File: config.mk
export PLATFORM = ihp-sg13g2
export DESIGN_NAME = uart_fifo_core
export DESIGN_NICKNAME = d
export VERILOG_FILES = /design/src/rtl/uart_pkg.sv /design/src/rtl/uart_sync_fifo.sv /design/src/rtl/uart_fifo_core.sv
export SDC_FILE = /design/constraint.sdc
export NUM_CORES = 1
export LEC_CHECK = 0
export BUFFER_PORTS_ARGS = -buffer_cell sg13g2_buf_2
export CORE_MARGIN = 20
export CORE_UTILIZATION = 50
export DETAILED_ROUTE_END_ITERATION = 8
export GPL_ROUTABILITY_DRIVEN = 1
export HOLD_SLACK_MARGIN = 0.1
export MAX_ROUTING_LAYER = Metal4
export PLACE_DENSITY = 0.81
export SLEW_MARGIN = 20
export SYNTH_ARGS = -nofsm -noshare
export SYNTH_HDL_FRONTEND = slang
export SYNTH_SLANG_ARGS = --single-unit
File: constraint.sdc
create_clock -name clk -period 1.5 [get_ports clk]
set_input_delay 0.3 -clock clk [delete_from_list [all_inputs] [get_ports clk]]
set_output_delay 0.3 -clock clk [all_outputs]
set_load 0.01 [all_outputs]
File: src/rtl/uart_pkg.sv
// Shared types and constants for the FIFO-buffered UART core.
package uart_pkg;

  localparam int unsigned OVERSAMPLE    = 16;
  localparam int unsigned MAX_DATA_BITS = 9;

  typedef enum logic [1:0] {
    PAR_NONE = 2'd0,
    PAR_EVEN = 2'd1,
    PAR_ODD  = 2'd2
  } parity_e;

  typedef enum logic [2:0] {
    TX_IDLE,
    TX_START,
    TX_DATA,
    TX_PARITY,
    TX_STOP
  } tx_state_e;

  typedef enum logic [2:0] {
    RX_IDLE,
    RX_START,
    RX_DATA,
    RX_PARITY,
    RX_STOP,
    RX_BREAK
  } rx_state_e;

  // Parity bit for a zero-extended payload (extra zeros do not change the XOR).
  function automatic logic par_bit(input logic [MAX_DATA_BITS-1:0] d, input parity_e mode);
    return (mode == PAR_ODD) ? ~(^d) : (^d);
  endfunction

endpackage

File: src/rtl/uart_sync_fifo.sv
// Synchronous FIFO with registered first-word-fall-through head, level and flags.
module uart_sync_fifo
  import uart_pkg::*;
#(
  parameter int unsigned WIDTH = 8,
  parameter int unsigned DEPTH = 16
) (
  input  logic                     clk,
  input  logic                     rst_n,
  input  logic                     push,
  input  logic [WIDTH-1:0]         wr_data,
  input  logic                     pop,
  output logic [WIDTH-1:0]         rd_data,
  output logic                     full,
  output logic                     empty,
  output logic [$clog2(DEPTH):0]   level
);

  localparam int unsigned AW    = $clog2(DEPTH);
  localparam int unsigned LVL_W = AW + 1;

  logic [WIDTH-1:0] mem [DEPTH];
  logic [AW-1:0]    wr_ptr;
  logic [AW-1:0]    rd_ptr;
  logic [AW-1:0]    rd_ptr_nxt;
  logic             push_ok;
  logic             pop_ok;
  logic [LVL_W-1:0] level_nxt;

  // Push is ignored when full, pop is ignored when empty.
  assign push_ok    = push & ~full;
  assign pop_ok     = pop & ~empty;
  assign rd_ptr_nxt = rd_ptr + AW'(1);
  assign level_nxt  = level + LVL_W'(push_ok) - LVL_W'(pop_ok);

  // Storage array; contents need no reset, validity is tracked by level.
  always_ff @(posedge clk) begin
    if (push_ok) mem[wr_ptr] <= wr_data;
  end

  // Pointers, occupancy, flags and the registered head word.
  always_ff @(posedge clk or negedge rst_n) begin
    if (!rst_n) begin
      wr_ptr  <= '0;
      rd_ptr  <= '0;
      level   <= '0;
      full    <= 1'b0;
      empty   <= 1'b1;
      rd_data <= '0;
    end else begin
      if (push_ok) wr_ptr <= wr_ptr + AW'(1);
      if (pop_ok)  rd_ptr <= rd_ptr_nxt;
      level <= level_nxt;
      full  <= (level_nxt == LVL_W'(DEPTH));
      empty <= (level_nxt == '0);
      if (pop_ok && level == LVL_W'(1)) begin
        if (push_ok) rd_data <= wr_data;
      end else if (pop_ok) begin
        rd_data <= mem[rd_ptr_nxt];
      end else if (empty && push_ok) begin
        rd_data <= wr_data;
      end
    end
  end

endmodule

File: src/rtl/uart_fifo_core.sv
// Full-duplex UART with TX/RX FIFOs, x16 baud generator and selectable parity.
// Build option: UART_LOOPBACK_EN routes the TX shifter into the receiver and
// holds the TxD pin high; without it RX listens to RxD and TxD carries the shifter.
module uart_fifo_core
  import uart_pkg::*;
#(
  parameter int unsigned CLK_HZ     = 50_000_000,
  parameter int unsigned BAUD       = 115_200,
  parameter int unsigned DATA_BITS  = 8,
  parameter int unsigned FIFO_DEPTH = 16,
  parameter int unsigned PARITY     = 0,
  parameter int unsigned STOP_BITS  = 1
) (
  input  logic                          clk,
  input  logic                          n_RST,
  input  logic [DATA_BITS-1:0]          tx_data,
  input  logic                          tx_valid,
  output logic                          tx_ready,
  output logic [DATA_BITS-1:0]          rx_data,
  output logic                          rx_valid,
  input  logic                          rx_ready,
  output logic [$clog2(FIFO_DEPTH):0]   tx_level,
  output logic [$clog2(FIFO_DEPTH):0]   rx_level,
  input  logic                          clr_err,
  output logic                          PE_Fg,
  output logic                          FE_Fg,
  output logic                          OE_Fg,
  output logic                          tx_busy,
  input  logic                          RxD,
  output logic                          TxD
);

  localparam int unsigned DIV        = CLK_HZ / (BAUD * OVERSAMPLE);
  localparam int unsigned DIV_W      = (DIV > 1) ? $clog2(DIV) : 1;
  localparam int unsigned TCNT_W     = 5;
  localparam int unsigned BIT_W      = 4;
  localparam int unsigned STOP_TICKS = OVERSAMPLE * STOP_BITS;
  localparam parity_e     PAR_MODE   = parity_e'(2'(PARITY));
  localparam bit          PAR_EN     = (PAR_MODE != PAR_NONE);

  // ---------------------------------------------------------------- baud tick
  logic [DIV_W-1:0] div_cnt;
  logic             tick;

  // Free-running divider; tick is a one-clock pulse at each wrap.
  always_ff @(posedge clk or negedge n_RST) begin
    if (!n_RST) begin
      div_cnt <= '0;
      tick    <= 1'b0;
    end else if (div_cnt == DIV_W'(DIV - 1)) begin
      div_cnt <= '0;
      tick    <= 1'b1;
    end else begin
      div_cnt <= div_cnt + DIV_W'(1);
      tick    <= 1'b0;
    end
  end

  // ---------------------------------------------------------------- TX path
  logic [DATA_BITS-1:0] tx_head;
  logic                 tx_full;
  logic                 tx_empty;
  logic                 tx_pop_c;
  tx_state_e            tx_state;
  logic [TCNT_W-1:0]    tx_cnt;
  logic [BIT_W-1:0]     tx_idx;
  logic [DATA_BITS-1:0] tx_shift;
  logic                 tx_par;
  logic                 tx_line;

  uart_sync_fifo #(.WIDTH(DATA_BITS), .DEPTH(FIFO_DEPTH)) u_tx_fifo (
    .clk     (clk),
    .rst_n   (n_RST),
    .push    (tx_valid),
    .wr_data (tx_data),
    .pop     (tx_pop_c),
    .rd_data (tx_head),
    .full    (tx_full),
    .empty   (tx_empty),
    .level   (tx_level)
  );

  assign tx_ready = ~tx_full;

  // Shifter takes a byte from IDLE, or straight from the end of STOP for back-to-back frames.
  assign tx_pop_c = tick && !tx_empty &&
                    ((tx_state == TX_IDLE) ||
                     ((tx_state == TX_STOP) && (tx_cnt == TCNT_W'(STOP_TICKS - 1))));

  // TX frame sequencer; every state lasts 16 ticks, STOP lasts 16 per stop bit.
  always_ff @(posedge clk or negedge n_RST) begin
    if (!n_RST) begin
      tx_state <= TX_IDLE;
      tx_cnt   <= '0;
      tx_idx   <= '0;
      tx_shift <= '0;
      tx_par   <= 1'b0;
      tx_line  <= 1'b1;
      tx_busy  <= 1'b0;
    end else if (tick) begin
      case (tx_state)
        TX_IDLE: begin
          if (!tx_empty) begin
            tx_shift <= tx_head;
            tx_par   <= par_bit(MAX_DATA_BITS'(tx_head), PAR_MODE);
            tx_line  <= 1'b0;
            tx_cnt   <= '0;
            tx_state <= TX_START;
            tx_busy  <= 1'b1;
          end
        end
        TX_START: begin
          if (tx_cnt == TCNT_W'(OVERSAMPLE - 1)) begin
            tx_cnt   <= '0;
            tx_idx   <= '0;
            tx_line  <= tx_shift[0];
            tx_state <= TX_DATA;
          end else begin
            tx_cnt <= tx_cnt + TCNT_W'(1);
          end
        end
        TX_DATA: begin
          if (tx_cnt == TCNT_W'(OVERSAMPLE - 1)) begin
            tx_cnt <= '0;
            if (tx_idx == BIT_W'(DATA_BITS - 1)) begin
              if (PAR_EN) begin
                tx_line  <= tx_par;
                tx_state <= TX_PARITY;
              end else begin
                tx_line  <= 1'b1;
                tx_state <= TX_STOP;
              end
            end else begin
              tx_idx   <= tx_idx + BIT_W'(1);
              tx_shift <= tx_shift >> 1;
              tx_line  <= tx_shift[1];
            end
          end else begin
            tx_cnt <= tx_cnt + TCNT_W'(1);
          end
        end
        TX_PARITY: begin
          if (tx_cnt == TCNT_W'(OVERSAMPLE - 1)) begin
            tx_cnt   <= '0;
            tx_line  <= 1'b1;
            tx_state <= TX_STOP;
          end else begin
            tx_cnt <= tx_cnt + TCNT_W'(1);
          end
        end
        TX_STOP: begin
          if (tx_cnt == TCNT_W'(STOP_TICKS - 1)) begin
            tx_cnt <= '0;
            if (!tx_empty) begin
              tx_shift <= tx_head;
              tx_par   <= par_bit(MAX_DATA_BITS'(tx_head), PAR_MODE);
              tx_line  <= 1'b0;
              tx_state <= TX_START;
            end else begin
              tx_state <= TX_IDLE;
              tx_busy  <= 1'b0;
            end
          end else begin
            tx_cnt <= tx_cnt + TCNT_W'(1);
          end
        end
        default: begin
          tx_state <= TX_IDLE;
          tx_line  <= 1'b1;
          tx_busy  <= 1'b0;
        end
      endcase
    end
  end

  // ---------------------------------------------------------------- pin mux
  logic rx_in;

`ifdef UART_LOOPBACK_EN
  assign TxD   = 1'b1;
  assign rx_in = tx_line;
`else
  assign TxD   = tx_line;
  assign rx_in = RxD;
`endif

  // ---------------------------------------------------------------- RX path
  logic                 rx_s1;
  logic                 rx_s2;
  logic                 rx_prev;
  rx_state_e            rx_state;
  logic [3:0]           rx_cnt;
  logic [BIT_W-1:0]     rx_idx;
  logic [DATA_BITS-1:0] rx_shift;
  logic                 frame_pe;
  logic                 frame_fe;
  logic                 rx_push;
  logic                 rx_full;
  logic                 rx_empty;

  // Two-flop synchroniser plus one delayed copy for falling-edge detection.
  always_ff @(posedge clk or negedge n_RST) begin
    if (!n_RST) begin
      rx_s1   <= 1'b1;
      rx_s2   <= 1'b1;
      rx_prev <= 1'b1;
    end else begin
      rx_s1   <= rx_in;
      rx_s2   <= rx_s1;
      rx_prev <= rx_s2;
    end
  end

  // RX frame sequencer: start validated at tick 8, then one sample per bit centre.
  always_ff @(posedge clk or negedge n_RST) begin
    if (!n_RST) begin
      rx_state <= RX_IDLE;
      rx_cnt   <= '0;
      rx_idx   <= '0;
      rx_shift <= '0;
      frame_pe <= 1'b0;
      frame_fe <= 1'b0;
      rx_push  <= 1'b0;
    end else begin
      rx_push <= 1'b0;
      case (rx_state)
        RX_IDLE: begin
          if (rx_prev && !rx_s2) begin
            rx_cnt   <= '0;
            rx_state <= RX_START;
          end
        end
        RX_START: begin
          if (tick) begin
            if (rx_cnt == 4'(OVERSAMPLE / 2 - 1)) begin
              rx_cnt   <= '0;
              rx_idx   <= '0;
              frame_pe <= 1'b0;
              rx_state <= rx_s2 ? RX_IDLE : RX_DATA;
            end else begin
              rx_cnt <= rx_cnt + 4'(1);
            end
          end
        end
        RX_DATA: begin
          if (tick) begin
            if (rx_cnt == 4'(OVERSAMPLE - 1)) begin
              rx_cnt   <= '0;
              rx_shift <= {rx_s2, rx_shift[DATA_BITS-1:1]};
              if (rx_idx == BIT_W'(DATA_BITS - 1)) begin
                rx_state <= PAR_EN ? RX_PARITY : RX_STOP;
              end else begin
                rx_idx <= rx_idx + BIT_W'(1);
              end
            end else begin
              rx_cnt <= rx_cnt + 4'(1);
            end
          end
        end
        RX_PARITY: begin
          if (tick) begin
            if (rx_cnt == 4'(OVERSAMPLE - 1)) begin
              rx_cnt   <= '0;
              frame_pe <= (rx_s2 != par_bit(MAX_DATA_BITS'(rx_shift), PAR_MODE));
              rx_state <= RX_STOP;
            end else begin
              rx_cnt <= rx_cnt + 4'(1);
            end
          end
        end
        RX_STOP: begin
          if (tick) begin
            if (rx_cnt == 4'(OVERSAMPLE - 1)) begin
              rx_cnt   <= '0;
              frame_fe <= ~rx_s2;
              rx_push  <= 1'b1;
              rx_state <= rx_s2 ? RX_IDLE : RX_BREAK;
            end else begin
              rx_cnt <= rx_cnt + 4'(1);
            end
          end
        end
        RX_BREAK: begin
          if (rx_s2) rx_state <= RX_IDLE;
        end
        default: rx_state <= RX_IDLE;
      endcase
    end
  end

  uart_sync_fifo #(.WIDTH(DATA_BITS), .DEPTH(FIFO_DEPTH)) u_rx_fifo (
    .clk     (clk),
    .rst_n   (n_RST),
    .push    (rx_push),
    .wr_data (rx_shift),
    .pop     (rx_ready),
    .rd_data (rx_data),
    .full    (rx_full),
    .empty   (rx_empty),
    .level   (rx_level)
  );

  assign rx_valid = ~rx_empty;

  // Sticky error flags; a new error in the clearing cycle keeps the flag set.
  always_ff @(posedge clk or negedge n_RST) begin
    if (!n_RST) begin
      PE_Fg <= 1'b0;
      FE_Fg <= 1'b0;
      OE_Fg <= 1'b0;
    end else begin
      PE_Fg <= (rx_push & frame_pe) | (PE_Fg & ~clr_err);
      FE_Fg <= (rx_push & frame_fe) | (FE_Fg & ~clr_err);
      OE_Fg <= (rx_push & rx_full)  | (OE_Fg & ~clr_err);
    end
  end

endmodule

# Word-level counts from Yosys, hierarchy flattened
# Memory sizes are Yosys's and may differ from the RTL's.
# Index checks and enable logic that the tools add are counted.
[totals]
register_bits = 102
mem_bits_rw = 256
output_inout_bits = 25
wordCells = 231
memories = 2
[op_classes]
add_sub_neg = 13
n_eq_ne = 43
muxes = 79
n_bitwise = 20
n_reduce_logical = 41
[memory_table]
columns = ["memory", "words", "word_bits", "read_ports", "rd_clocked_by_memory_dff", "wr", "line_no", "rtl"]
rows = [
  ["u_rx_fifo.mem", 16, 8, 1, 0, 1, "uart_sync_fifo.sv:22", "logic [WIDTH-1:0] mem [DEPTH];"],
  ["u_tx_fifo.mem", 16, 8, 1, 0, 1, "uart_sync_fifo.sv:22", ""],
]
[op_table]
columns = ["op", "n"]
rows = [
  ["$mux 8", 12],
  ["$mux 3", 18],
  ["$mux 4", 13],
  ["$ne 2x2->1 const B", 18],
  ["$add 4x1->4 const B", 7],
  ["$reduce_and 5->1", 5],
  ["$pmux 8 s3", 1],
  ["$mux 1", 22],
  ["$pmux 3 s6", 1],
  ["$pmux 4 s2", 2],
  ["$eq 5x5->1 const B", 3],
  ["$mux 5", 3],
  ["$pmux 3 s5", 1],
  ["$eq 3x2->1 const B", 4],
  ["$eq 4x3->1 const B", 3],
  ["$pmux 4 s3", 1],
  ["$reduce_bool 3->1", 4],
  ["$reduce_and 11->1", 1],
  ["$add 5x1->5", 2],
  ["$add 5x1->5 const B", 2],
  ["$and 1x1->1", 10],
  ["$eq 5x1->1 const B", 2],
  ["$logic_not 5->1", 2],
  ["$ne 2x1->1 const B", 5],
  ["other kinds (26)", 54],
]

# Depth between registers and ports, before layout
# Gate-level depths: netlist of run 1.
[logic_depth]
word_depth = 8
depth_mapped = 10
depth_no_buf = 6

# Cells and area by module
# From an unflattened synthesis of run 1, not the netlist that was laid out.
[hier_totals]
hier_cells = 1515
hier_area_um2 = 32174.7
[modules_own_cells]
columns = ["module", "instances", "cells_each", "area_each_um2", "seq_area_each_um2"]
rows = [
  ["uart_sync_fifo (u_tx_fifo)", 1, 616, 13476.6, 7397.3],
  ["uart_sync_fifo (u_rx_fifo)", 1, 583, 13333.3, 7397.3],
  ["uart_fifo_core", 1, 316, 5364.8, 2743.4],
]

# Worst setup path after synthesis of run 1
# Ideal clock, no wire load.
[synth_path]
path_kind = "register to register"
from = "register u_rx_fifo.rd_ptr[0]"
to = "register u_rx_fifo.rd_data[4]"
setup_ns = 0.122
arrival_time_ns = 1.141
required_time_ns = 1.378
setup_slack_ns = 0.238
stages_incl_launch_ff = 9
n_path_buf = 3
synth_period_minus_slack_ns = 1.262
cell_sequence = "dfrbpq_1 buf_2 and2_1 buf_1 xnor2_1 buf_4 mux2_1 mux2_1 mux2_1"
[synth_between]
elab_chain_len = 4
[synth_rtl]
columns = ["element", "line_no", "rtl"]
rows = [
  ["from (decl)", "uart_sync_fifo.sv:24", "logic [AW-1:0] rd_ptr;"],
  ["from (signal assigned)", "uart_sync_fifo.sv:52", "if (pop_ok) rd_ptr <= rd_ptr_nxt;"],
  ["$add 4x1->4", "uart_sync_fifo.sv:33", "assign rd_ptr_nxt = rd_ptr + AW'(1);"],
  ["$mem_v2 16x8", "n/a", ""],
  ["$mux 8", "uart_sync_fifo.sv:58", "end else if (pop_ok) begin"],
  ["$mux 8", "uart_sync_fifo.sv:56", "if (pop_ok && level == LVL_W'(1)) begin"],
  ["to (signal assigned)", "uart_sync_fifo.sv:57", "if (push_ok) rd_data <= wr_data;"],
  ["to (signal assigned)", "uart_sync_fifo.sv:59", "rd_data <= mem[rd_ptr_nxt];"],
  ["to (signal assigned)", "uart_sync_fifo.sv:61", "rd_data <= wr_data;"],
  ["to (decl)", "uart_sync_fifo.sv:13", "output logic [WIDTH-1:0] rd_data,"],
]
# No other way between the ends.
# A chain may end at the register's enable or synchronous reset.

# Worst setup path in the final report of run 1
[layout_path]
from = "register u_tx_fifo.rd_ptr[1]"
to = "register u_tx_fifo.rd_data[3]"
[layout_between]
elab_chain_len = 4
[layout_rtl]
columns = ["element", "line_no"]
rows = [
  ["from (decl)", "uart_sync_fifo.sv:24"],
  ["from (signal assigned)", "uart_sync_fifo.sv:52"],
  ["$add 4x1->4", "uart_sync_fifo.sv:33"],
  ["$mem_v2 16x8", "n/a"],
  ["$mux 8", "uart_sync_fifo.sv:58"],
  ["$mux 8", "uart_sync_fifo.sv:56"],
  ["to (signal assigned)", "uart_sync_fifo.sv:57"],
  ["to (signal assigned)", "uart_sync_fifo.sv:59"],
  ["to (signal assigned)", "uart_sync_fifo.sv:61"],
  ["to (decl)", "uart_sync_fifo.sv:13"],
]
# No other way between the ends.

==> flow_summary_export.csv, run 1 <==
group,metric,value,unit
drt,drt_wl_total,52100,µm
placed_design,portBuffers,38,
cells_and_area,area_growth_syn_to_layout,15.3,%
drt,firstDrtPassIters,5,
clocking,cts_max_level,3,
die,core-area,61600,µm²
clocking,clk_path_buf_depth,3,
setup_path,crit_family,"compound AO/OA/AOI/OAI gates",
run,cap_viol_max_count,0,
setup_path,worstRegToRegCells,9,
pwr,leakage,1840,nW
setup_path,max_stage_delay,0.20,ns
setup_path,worst_path_max_delay_cell,"buf_1",
die,dieHeight,291,µm
global_routing,grt_pass1_vias,12028,
setup_path,path_depth,9,
die,die-area,84500,µm²
global_routing,grt_pass1_wl,82100,µm
sta,fin_crit,1.40,ns
logic_synthesis,synth_area,31400,µm²
outcome,outcome,"finished clean",
cells_and_area,num-nets-final,1786,
global_routing,gr-total-overflow,0,
setup_path,cp_data_arrival_time,1.58,ns
sta,finalCritPeriodShare,0.932,
setup_path,cp_num_buf_inv,3,
sta,fin_ws,0.101,ns
sta,relSlewSlack,0.886,
cells_and_area,drive_above_1_share,0.0919,
die,nWellTaps,0,
cells_and_area,stdcell_count,1774,
placed_design,post-place-ws,0.0836,ns
logic_synthesis,yosysTopAreaCellShare,0.558,
setup_path,reg2reg_slack,0.10,ns
clocking,clk_pin_slew,0.03,ns
logic_synthesis,syn_avg_cell_area,22.3,µm²
hold_path,min_path_cells,3,
logic_synthesis,yosysWarningCount,1,
pwr,total_power,29.7,mW
setup_path,crit_path_end_kind,"register",
global_routing,grtUsageTotal,0.111,
clocking,cts_resized,0,
global_routing,antenna_found_initial,0,
cells_and_area,antennaDiodeCount,0,
drt,vias,11137,
clocking,cts_tree,"built",
die,rows,65,
sta,hold_viol,0,
die,ios,39,
sta,slew_viol_final,0,
sta,setup_viol,0,
logic_synthesis,synth_cell_type_count,38,
logic_synthesis,ys.flop_type,"dfrbpq_1",
setup_path,cp_max_fo,8,
setup_path,crit_type,"reg2reg",
drt,vias_per_cell,6.28,
cells_and_area,fill_cells,2920,
placed_design,place_area,33800,µm²
placed_design,dp_hpwl,38800,µm
clocking,clock-sinks,358,
placed_design,dp_cells,1714,
sta,fmax,0.715,GHz
die,chipWidth,291,µm
drt,ant_nets,0,
drt,routedWlPerCell,29.4,µm
logic_synthesis,synth_top_area_cell,"dfrbpq_1",
logic_synthesis,synthTopCellsByArea,"dfrbpq_1 56%, mux2_1 19%, mux4_1 5.2%, o21ai_1 2.8%, buf_1 2.3%",
sta,finalSetupTns,0,ns
sta,skew,0.0103,ns
setup_path,cp_cell_sequence,"buf_8 -> buf_1 -> buf_1 -> a21oi_1 -> o21ai_1 -> nand2_1 -> o21ai_1 -> a21oi_1 -> nor3_1",
placed_design,globalplace.congestion,0.633,
sta,tightest_slew,0.287,ns
logic_synthesis,syn-instance-count,1412,
sta,rsz0062_at_grt,"false",
hold_path,min_path_type,"in2reg",
pwr,cellPowerDensity,820,nW/µm²
pwr,peakVddDrop,10.0,mV
logic_synthesis,ys_seq_area_frac,0.558,
cells_and_area,final_area,36200,µm²
setup_path,cp-start-kind,"register",
clocking,cts_buffers,54,
drt,first_iter_violations,494,
die,initial_core_util,0.511,
logic_synthesis,ys_ff_latch,358,
setup_path,crit_required,1.68,ns
clocking,clock_latency,0.32,ns
drt,drc_errors,0,
clocking,root_buffer,"buf_8",
sta,drv_fanout,0,
global_routing,grt_start_max_net_pins,9,
## layout make-up
| cell class | count | area, µm² | area share |
|---|---|---|---|
| clock buffer | 57 | 2390 | 0.0659 |
| clock inverter | 1 | 7.26 | 0.000200 |
| inverter | 34 | 189 | 0.00521 |
| multi-input combinational | 872 | 12400 | 0.343 |
| sequential | 358 | 17500 | 0.484 |
| tie | 256 | 1860 | 0.0513 |
| timing repair buffer | 196 | 1820 | 0.0501 |
## final timing paths
check / start / to
min reg2reg: rx_s1 / rx_s2
max in group asynchronous: n_RST / u_tx_fifo.rd_data[3]
min in group asynchronous: n_RST / rx_cnt[1]
max: u_tx_fifo.rd_ptr[1] / u_tx_fifo.rd_data[3]
max reg2reg: u_tx_fifo.rd_ptr[1] / u_tx_fifo.rd_data[3]
min: rx_ready / u_rx_fifo.rd_ptr[3]
## layout by cell type (no fill, tap or decap), types with 23 or more instances in the layout
cell type  instances
nand2_1           56
buf_16            48
mux4_1            43
mux2_1           327
tiehi            256
dfrbpq_1         358
xnor2_1           28
inv_1             32
buf_2             72
o21ai_1           96
nor3_1            31
nand2b_1          26
nor2b_1           23
buf_1            103
nand3_1           26
a21oi_1           46
nor2_1            53
a221oi_1          28
## stage by stage
stage | utilization | hold slack [ns]
2_1_floorplan | - | 0.184
4_1_cts | 0.588 | 0.160
3_5_place_dp | 0.549 | 0.190
6_report | 0.589 | 0.193
5_1_grt | 0.589 | 0.150
3_3_place_gp | 0.549 | 0.187
## cell families (layout without fill, tap and decap cells)
kind of cell              Yosys count  count (layout)  synth area share
muxes                             370             370             0.241
DFF                               358             358             0.558
and+or+nand+nor                   276             276            0.0771
AOI/OAI and AO/OA                 191             191            0.0619
buffers and inverters             181             288            0.0458
xor gates and xnor gates           35              35            0.0162
other                               1             256          0.000231
## synth_stat cells (6+ instances only)
| cell | count |
|---|---|
| a21oi_1 | 46 |
| a221oi_1 | 28 |
| a22oi_1 | 12 |
| and2_1 | 22 |
| buf_1 | 101 |
| buf_2 | 38 |
| dfrbpq_1 | 358 |
| inv_1 | 32 |
| mux2_1 | 327 |
| mux4_1 | 43 |
| nand2_1 | 56 |
| nand2b_1 | 26 |
| nand3_1 | 26 |
| nor2_1 | 53 |
| nor2b_1 | 23 |
| nor3_1 | 31 |
| nor4_1 | 6 |
| o21ai_1 | 96 |
| xnor2_1 | 28 |
| xor2_1 | 7 |
## tightest hold or removal path: stages
cell,delay [ns]
buf_2,0.08
nand4_1,0.05
xnor2_1,0.05
## power by group
group / total, mW / internal, mW / switching [mW]
Combinational: 5.18 / 3.25 / 1.93
Clock: 7.75 / 5.07 / 2.69
Sequential: 16.8 / 15.9 / 0.944
Total: 29.7 / 24.2 / 5.56
## flip-flops by register name, indices dropped and copies added, names as in the netlist, 5 cells and up
signal,count
div_cnt,5
rx_shift,8
tx_cnt,5
tx_shift,8
u_rx_fifo.level,5
u_rx_fifo.mem,128
u_rx_fifo.rd_data,8
u_tx_fifo.level,5
u_tx_fifo.mem,128
u_tx_fifo.rd_data,8
## per-layer routing
layer / wire, µm / part of all wire / track usage / vias to the layer above
Metal4: 1180 / 0.023 / 0.00177 / 0
Metal3: 23500 / 0.45 / 0.133 / 219
Metal5: 0 / 0 / - / -
Metal1: - / - / - / 5796
Metal2: 27400 / 0.53 / 0.192 / 5122
## timing repair
action                                  in CTS  in global routing
hold buffers                                 1                  0
setup buffers                                0                  1
endpoints found under the setup margin       0                  4
hold endpoints to repair                     1                  0
Power figures use the tool's default switching activity.
==> run 2, diff against run 1 <==
PLACE_DENSITY = 0.69   (was 0.81)
==> run 2 against run 1 <==
  * Sequential cell count is the same
  * Sequential share of layout area hardly changed
  * Critical path depth did not move
  * Core utilization about the same
==> flow_summary_export.csv, run 2 (synthesis results as in run 1) <==
group,metric,value,unit
die,initial_core_util,0.511,
cells_and_area,multiInputGateArea,12500,µm²
setup_path,crit_required,1.68,ns
global_routing,antenna_found_initial,0,
global_routing,use_metal3,0.143,
die,dieHeight,291,µm
cells_and_area,largest_registers,"u_rx_fifo.mem (128), u_tx_fifo.mem (128)",
pwr,peakVddDrop,11.7,mV
global_routing,grt_start_max_net_pins,9,
placed_design,globalplace.congestion,0.601,
setup_path,r2r_start,"u_tx_fifo.rd_ptr[0]",
clocking,cts_max_level,3,
die,die-area,84500,µm²
clocking,clk_path_buf_depth,3,
setup_path,crit_path_end_kind,"register",
clocking,cts_buffers,54,
global_routing,grtUsageTotal,0.113,
setup_path,cp-start-kind,"register",
sta,skew,0.0114,ns
sta,hold_viol,0,
cells_and_area,stdcell_count,1783,
setup_path,cp_data_arrival_time,1.59,ns
global_routing,grt_pass1_vias,11919,
run,cap_viol_max_count,0,
outcome,outcome,"finished clean",
placed_design,dp_hpwl,39600,µm
global_routing,grt.busiest_layer,"Metal2",
cells_and_area,drive_above_1_share,0.0925,
cells_and_area,num-nets-final,1795,
clocking,root_buffer,"buf_8",
sta,fmax,0.710,GHz
drt,drc_errors,0,
clocking,clock_latency,0.32,ns
sta,finalSetupTns,0,ns
cells_and_area,seqCellArea,17500,µm²
setup_path,cp_common_cell,"o21ai_1",
hold_path,min_path_type,"reg2reg",
drt,ant_nets,0,
cells_and_area,fill_cells,3027,
drt,firstDrtPassIters,4,
pwr,cellPowerDensity,820,nW/µm²
hold_path,worstHoldStart,"rx_s1",
placed_design,dp_cells,1723,
setup_path,worstSetupStartpoint,"u_tx_fifo.rd_ptr[0]",
drt,first_iter_violations,432,
cells_and_area,final_cell_mix,"357 x dfrbpq_1, 327 x mux2_1, 256 x tiehi",
setup_path,cp_cell_sequence,"buf_2 -> buf_2 -> buf_1 -> o21ai_1 -> o21ai_1 -> nand2_1 -> o21ai_1 -> a21oi_1 -> nor3_1",
sta,slew_viol_final,0,
clocking,cts_tree,"built",
sta,tightest_slew,0.278,ns
sta,drv_fanout,0,
die,ios,39,
global_routing,grt_pass1_wl,82300,µm
setup_path,crit_type,"reg2reg",
cells_and_area,antennaDiodeCount,0,
drt,vias_per_cell,6.16,
clocking,clock-sinks,358,
pwr,total_power,29.7,mW
die,chipWidth,291,µm
clocking,clk_pin_slew,0.03,ns
setup_path,worst_path_max_delay_cell,"dfrbpq_1",
drt,drt_wl_total,53100,µm
setup_path,cp_max_fo,8,
pwr,leakage,1820,nW
sta,finalCritPeriodShare,0.940,
cells_and_area,final_core_util,0.589,
global_routing,use_metal4,0.00218,
placed_design,portBuffers,38,
setup_path,max_stage_delay,0.23,ns
drt,vias,10984,
sta,relSlewSlack,0.889,
global_routing,gr-total-overflow,0,
drt,routedWlPerCell,29.8,µm
die,nWellTaps,0,
die,core-area,61600,µm²
sta,rsz0062_at_grt,"false",
die,rows,65,
sta,setup_viol,0,
cells_and_area,area_growth_syn_to_layout,15.3,%
global_routing,grt.metal2_usage,0.186,
sta,fin_crit,1.41,ns
cells_and_area,final_common_cell,"dfrbpq_1",
-- run 2: cell count changes in the layout (fill, tap and decap cells not counted) --
cell,change
buf_1,+9
buf_2,+8
buf_4,-4
buf_8,-4
dfrbpq_1,-1
dfrbpq_2,+1
nand2_1,-1
nand2_2,+1
-- run 2: layout make-up --
cell class | instances | share of cell area
timing repair buffer | 205 | 0.0497
sequential | 358 | 0.484
clock buffer | 57 | 0.0659
tie | 256 | 0.0513
inverter | 34 | 0.00521
clock inverter | 1 | 0.000200
multi-input combinational | 872 | 0.344
-- run 2: what timing repair did --
action | in CTS | in global routing
resized for setup | 0 | 2
hold buffers | 1 | 0
setup buffers | 0 | 1
endpoints found under the hold margin | 1 | 0
setup endpoints to repair | 0 | 8
-- run 2: per-layer routing --
metal	vias up	wire length (µm)
Metal5	-	0
Metal4	0	1090
Metal3	159	25500
Metal2	4999	26600
Metal1	5826	-
-- run 2: critical path, delay by kind of cell (launching register included) --
family	cells	cell delay, ns
compound gates	4	0.36
simple gates	2	0.24
flops	1	0.23
buf+inv	3	0.43
-- run 2: path summary, 6_finish.rpt --
path / to / slack (ns) / cells after the start
worst min register to register: rx_s2 / 0.19 / 0
worst min-delay path: rx_s2 / 0.19 / 0
max in group asynchronous: u_tx_fifo.rd_data[6] / 0.80 / 3
worst max register to register: u_tx_fifo.rd_data[3] / 0.09 / 9
worst max-delay path: u_tx_fifo.rd_data[3] / 0.09 / 9
min in group asynchronous: rx_shift[7] / 0.33 / 2
-- run 2: stage by stage --
| stage | hold slack, ns | cell area [µm²] | worst slack, ns |
|---|---|---|---|
| 2_1_floorplan | 0.184 | 33300 | 0.238 |
| 3_3_place_gp | 0.185 | 33800 | 0.115 |
| 3_5_place_dp | 0.187 | 33800 | 0.0773 |
| 4_1_cts | 0.162 | 36200 | 0.0657 |
| 5_1_grt | 0.156 | 36200 | 0.00229 |
| 6_report | 0.192 | 36200 | 0.0907 |
-- run 2: where the power goes --
part	switching [mW]	internal, mW
clock	2.72	5.07
combinational	1.92	3.25
sequential	0.915	15.9
total	5.55	24.2
==> run 3, diff against run 2 <==
BUFFER_PORTS_ARGS = not set   (was -buffer_cell sg13g2_buf_2)
DONT_BUFFER_PORTS = 1   (was not set)
GPL_TIMING_DRIVEN = 0   (was not set)
PLACE_DENSITY = 0.68   (was 0.69)
==> run 3 against run 2 <==
  * Power grew 0.72%
  * Routed wire length grew 6.7%
  * Sequential cell count is the same
  * Clock-buffer cell count is the same
  * Sequential share of layout area shrank 0.47 points
  * Maximum frequency shrank 2.7%
  * Clock power grew 0.5%
  * Cell area grew 0.97%
  * Setup slack lost 0.039 ns
  * Final cell count grew 1.0%
  * Critical path depth is the same
  * Global-route usage grew 0.73 points
==> flow_summary_export.csv, run 3 (synthesis results as in run 1) <==
group,metric,value,unit
sta,slew_viol_final,0,
setup_path,crit_required,1.68,ns
drt,vias_per_cell,6.24,
setup_path,cp_num_buf_inv,5,
setup_path,reg2reg_slack,0.05,ns
global_routing,grtUsageTotal,0.120,
sta,fin_crit,1.45,ns
sta,finalCritPeriodShare,0.966,
setup_path,cp-start-kind,"register",
setup_path,crit_type,"reg2reg",
sta,relSlewSlack,0.860,
cells_and_area,stdcell_count,1801,
die,rows,65,
setup_path,worst_path_max_delay_cell,"o21ai_1",
die,chipWidth,291,µm
die,core-area,61600,µm²
run,cap_viol_max_count,0,
drt,drc_errors,0,
clocking,clock_latency,0.32,ns
cells_and_area,antennaDiodeCount,0,
setup_path,cp_max_fo,8,
drt,firstDrtPassIters,4,
setup_path,cp_common_cell,"buf_2",
drt,drt_wl_total,56700,µm
setup_path,worstSetupStartpoint,"u_tx_fifo.rd_ptr[0]",
clocking,cts_max_level,3,
die,nWellTaps,0,
setup_path,r2r_start,"u_tx_fifo.rd_ptr[0]",
hold_path,min_path_type,"in2async",
setup_path,cp_cell_sequence,"buf_2 -> inv_2 -> buf_2 -> buf_1 -> buf_2 -> a221oi_1 -> o21ai_1 -> a21oi_2 -> nor3_1",
sta,tightest_slew,0.352,ns
outcome,outcome,"finished clean",
clocking,cts_buffers,54,
cells_and_area,largest_registers,"u_rx_fifo.mem (128), u_tx_fifo.mem (128)",
setup_path,endpoint,"u_tx_fifo.rd_data[3]",
cells_and_area,final_common_cell,"dfrbpq_1",
cells_and_area,area_growth_syn_to_layout,16.4,%
cells_and_area,drive_above_1_share,0.0927,
drt,vias,11235,
placed_design,dp_cells,1732,
setup_path,path_depth,9,
cells_and_area,final_core_util,0.594,
sta,drv_fanout,0,
clocking,cts_tree,"built",
setup_path,cp_data_arrival_time,1.63,ns
placed_design,globalplace.congestion,0.609,
global_routing,antenna_found_initial,0,
setup_path,rr_endpoint,"u_tx_fifo.rd_data[3]",
pwr,leakage,1810,nW
die,die-area,84500,µm²
pwr,peakVddDrop,10.3,mV
drt,first_iter_violations,490,
global_routing,grt_pass1_wl,86400,µm
global_routing,grt_pass1_vias,12118,
clocking,clk_path_buf_depth,3,
setup_path,max_stage_delay,0.21,ns
die,dieHeight,291,µm
clocking,clock-sinks,358,
die,initial_core_util,0.511,
global_routing,gr-total-overflow,0,
placed_design,portBuffers,0,
setup_path,crit_family,"buffers and inverters",
clocking,clk_pin_slew,0.03,ns
sta,setup_viol,0,
sta,skew,0.0103,ns
setup_path,worstRegToRegCells,9,
drt,ant_nets,0,
cells_and_area,num-nets-final,1812,
cells_and_area,final_cell_mix,"357 x dfrbpq_1, 326 x mux2_1, 256 x tiehi",
pwr,cellPowerDensity,818,nW/µm²
die,ios,39,
clocking,root_buffer,"buf_8",
global_routing,grt_start_max_net_pins,103,
setup_path,crit_path_end_kind,"register",
sta,hold_viol,0,
sta,fmax,0.690,GHz
placed_design,dp_hpwl,41200,µm
drt,routedWlPerCell,31.5,µm
## run 3: changes by cell type in the layout (fill, tap and decap cells not counted), sizes merged
cell	previous run	this run
buf	261	277
dlygate4sd3	1	2
inv	35	36
## run 3: cell type report
| type | instances | area, µm² |
|---|---|---|
| Sequential cell | 358 | 17500 |
| Multi-Input combinational cell | 872 | 12500 |
| Timing Repair Buffer | 79 | 778 |
| Clock buffer | 57 | 2390 |
| Buffer | 143 | 1300 |
| Inverter | 34 | 189 |
| Clock inverter | 2 | 10.9 |
| Tie cell | 256 | 1860 |
| Fill cell | 3003 | 25000 |
## run 3: metrics by stage
stage          instance area [µm²]  total power, mW  setup TNS (ns)  hold WS, ns  worst slack, ns
6_report                     36600             29.9               0       0.0935           0.0514
5_1_grt                      36600             30.9         -0.0101        0.104         -0.00856
4_1_cts                      36400             29.9               0        0.109          0.00209
3_5_place_dp                 33800             22.0           -7.09        0.190           -0.425
3_3_place_gp                 33300             21.7          -0.103        0.188          -0.0321
2_1_floorplan                33300             20.8               0        0.184            0.238
## run 3: power by group
part | internal, mW | total [mW] | switching [mW]
Combinational | 3.30 | 5.43 | 2.12
Clock | 5.07 | 7.83 | 2.76
Sequential | 15.9 | 16.7 | 0.827
## run 3: per-layer routing
layer,global-route usage,vias up,wire [µm]
Metal3,0.145,145,25800
Metal4,0.00106,0,840
Metal2,0.208,5221,30000
Metal5,-,-,0
Metal1,-,5869,-
## run 3: repair_timing
| action | CTS | global route |
|---|---|---|
| endpoints found under the setup margin | 43 | 101 |
| hold buffers | 2 | 0 |
| gates resized for setup | 50 | 33 |
| pin swaps | 5 | 10 |
| hold endpoints to repair | 3 | 0 |
| setup buffers | 1 | 11 |
## run 3: how the worst min path moves through the flow
stage / slack [ns] / cells after the start / endpoint
after floorplan: 0.18 / 0 / rx_s2
after global placement: 0.19 / 0 / rx_s2
after detailed placement: 0.19 / 0 / rx_s2
after CTS: 0.11 / 0 / tx_cnt[3]
after global routing: 0.10 / 0 / tx_cnt[3]
final: 0.09 / 0 / tx_cnt[3]
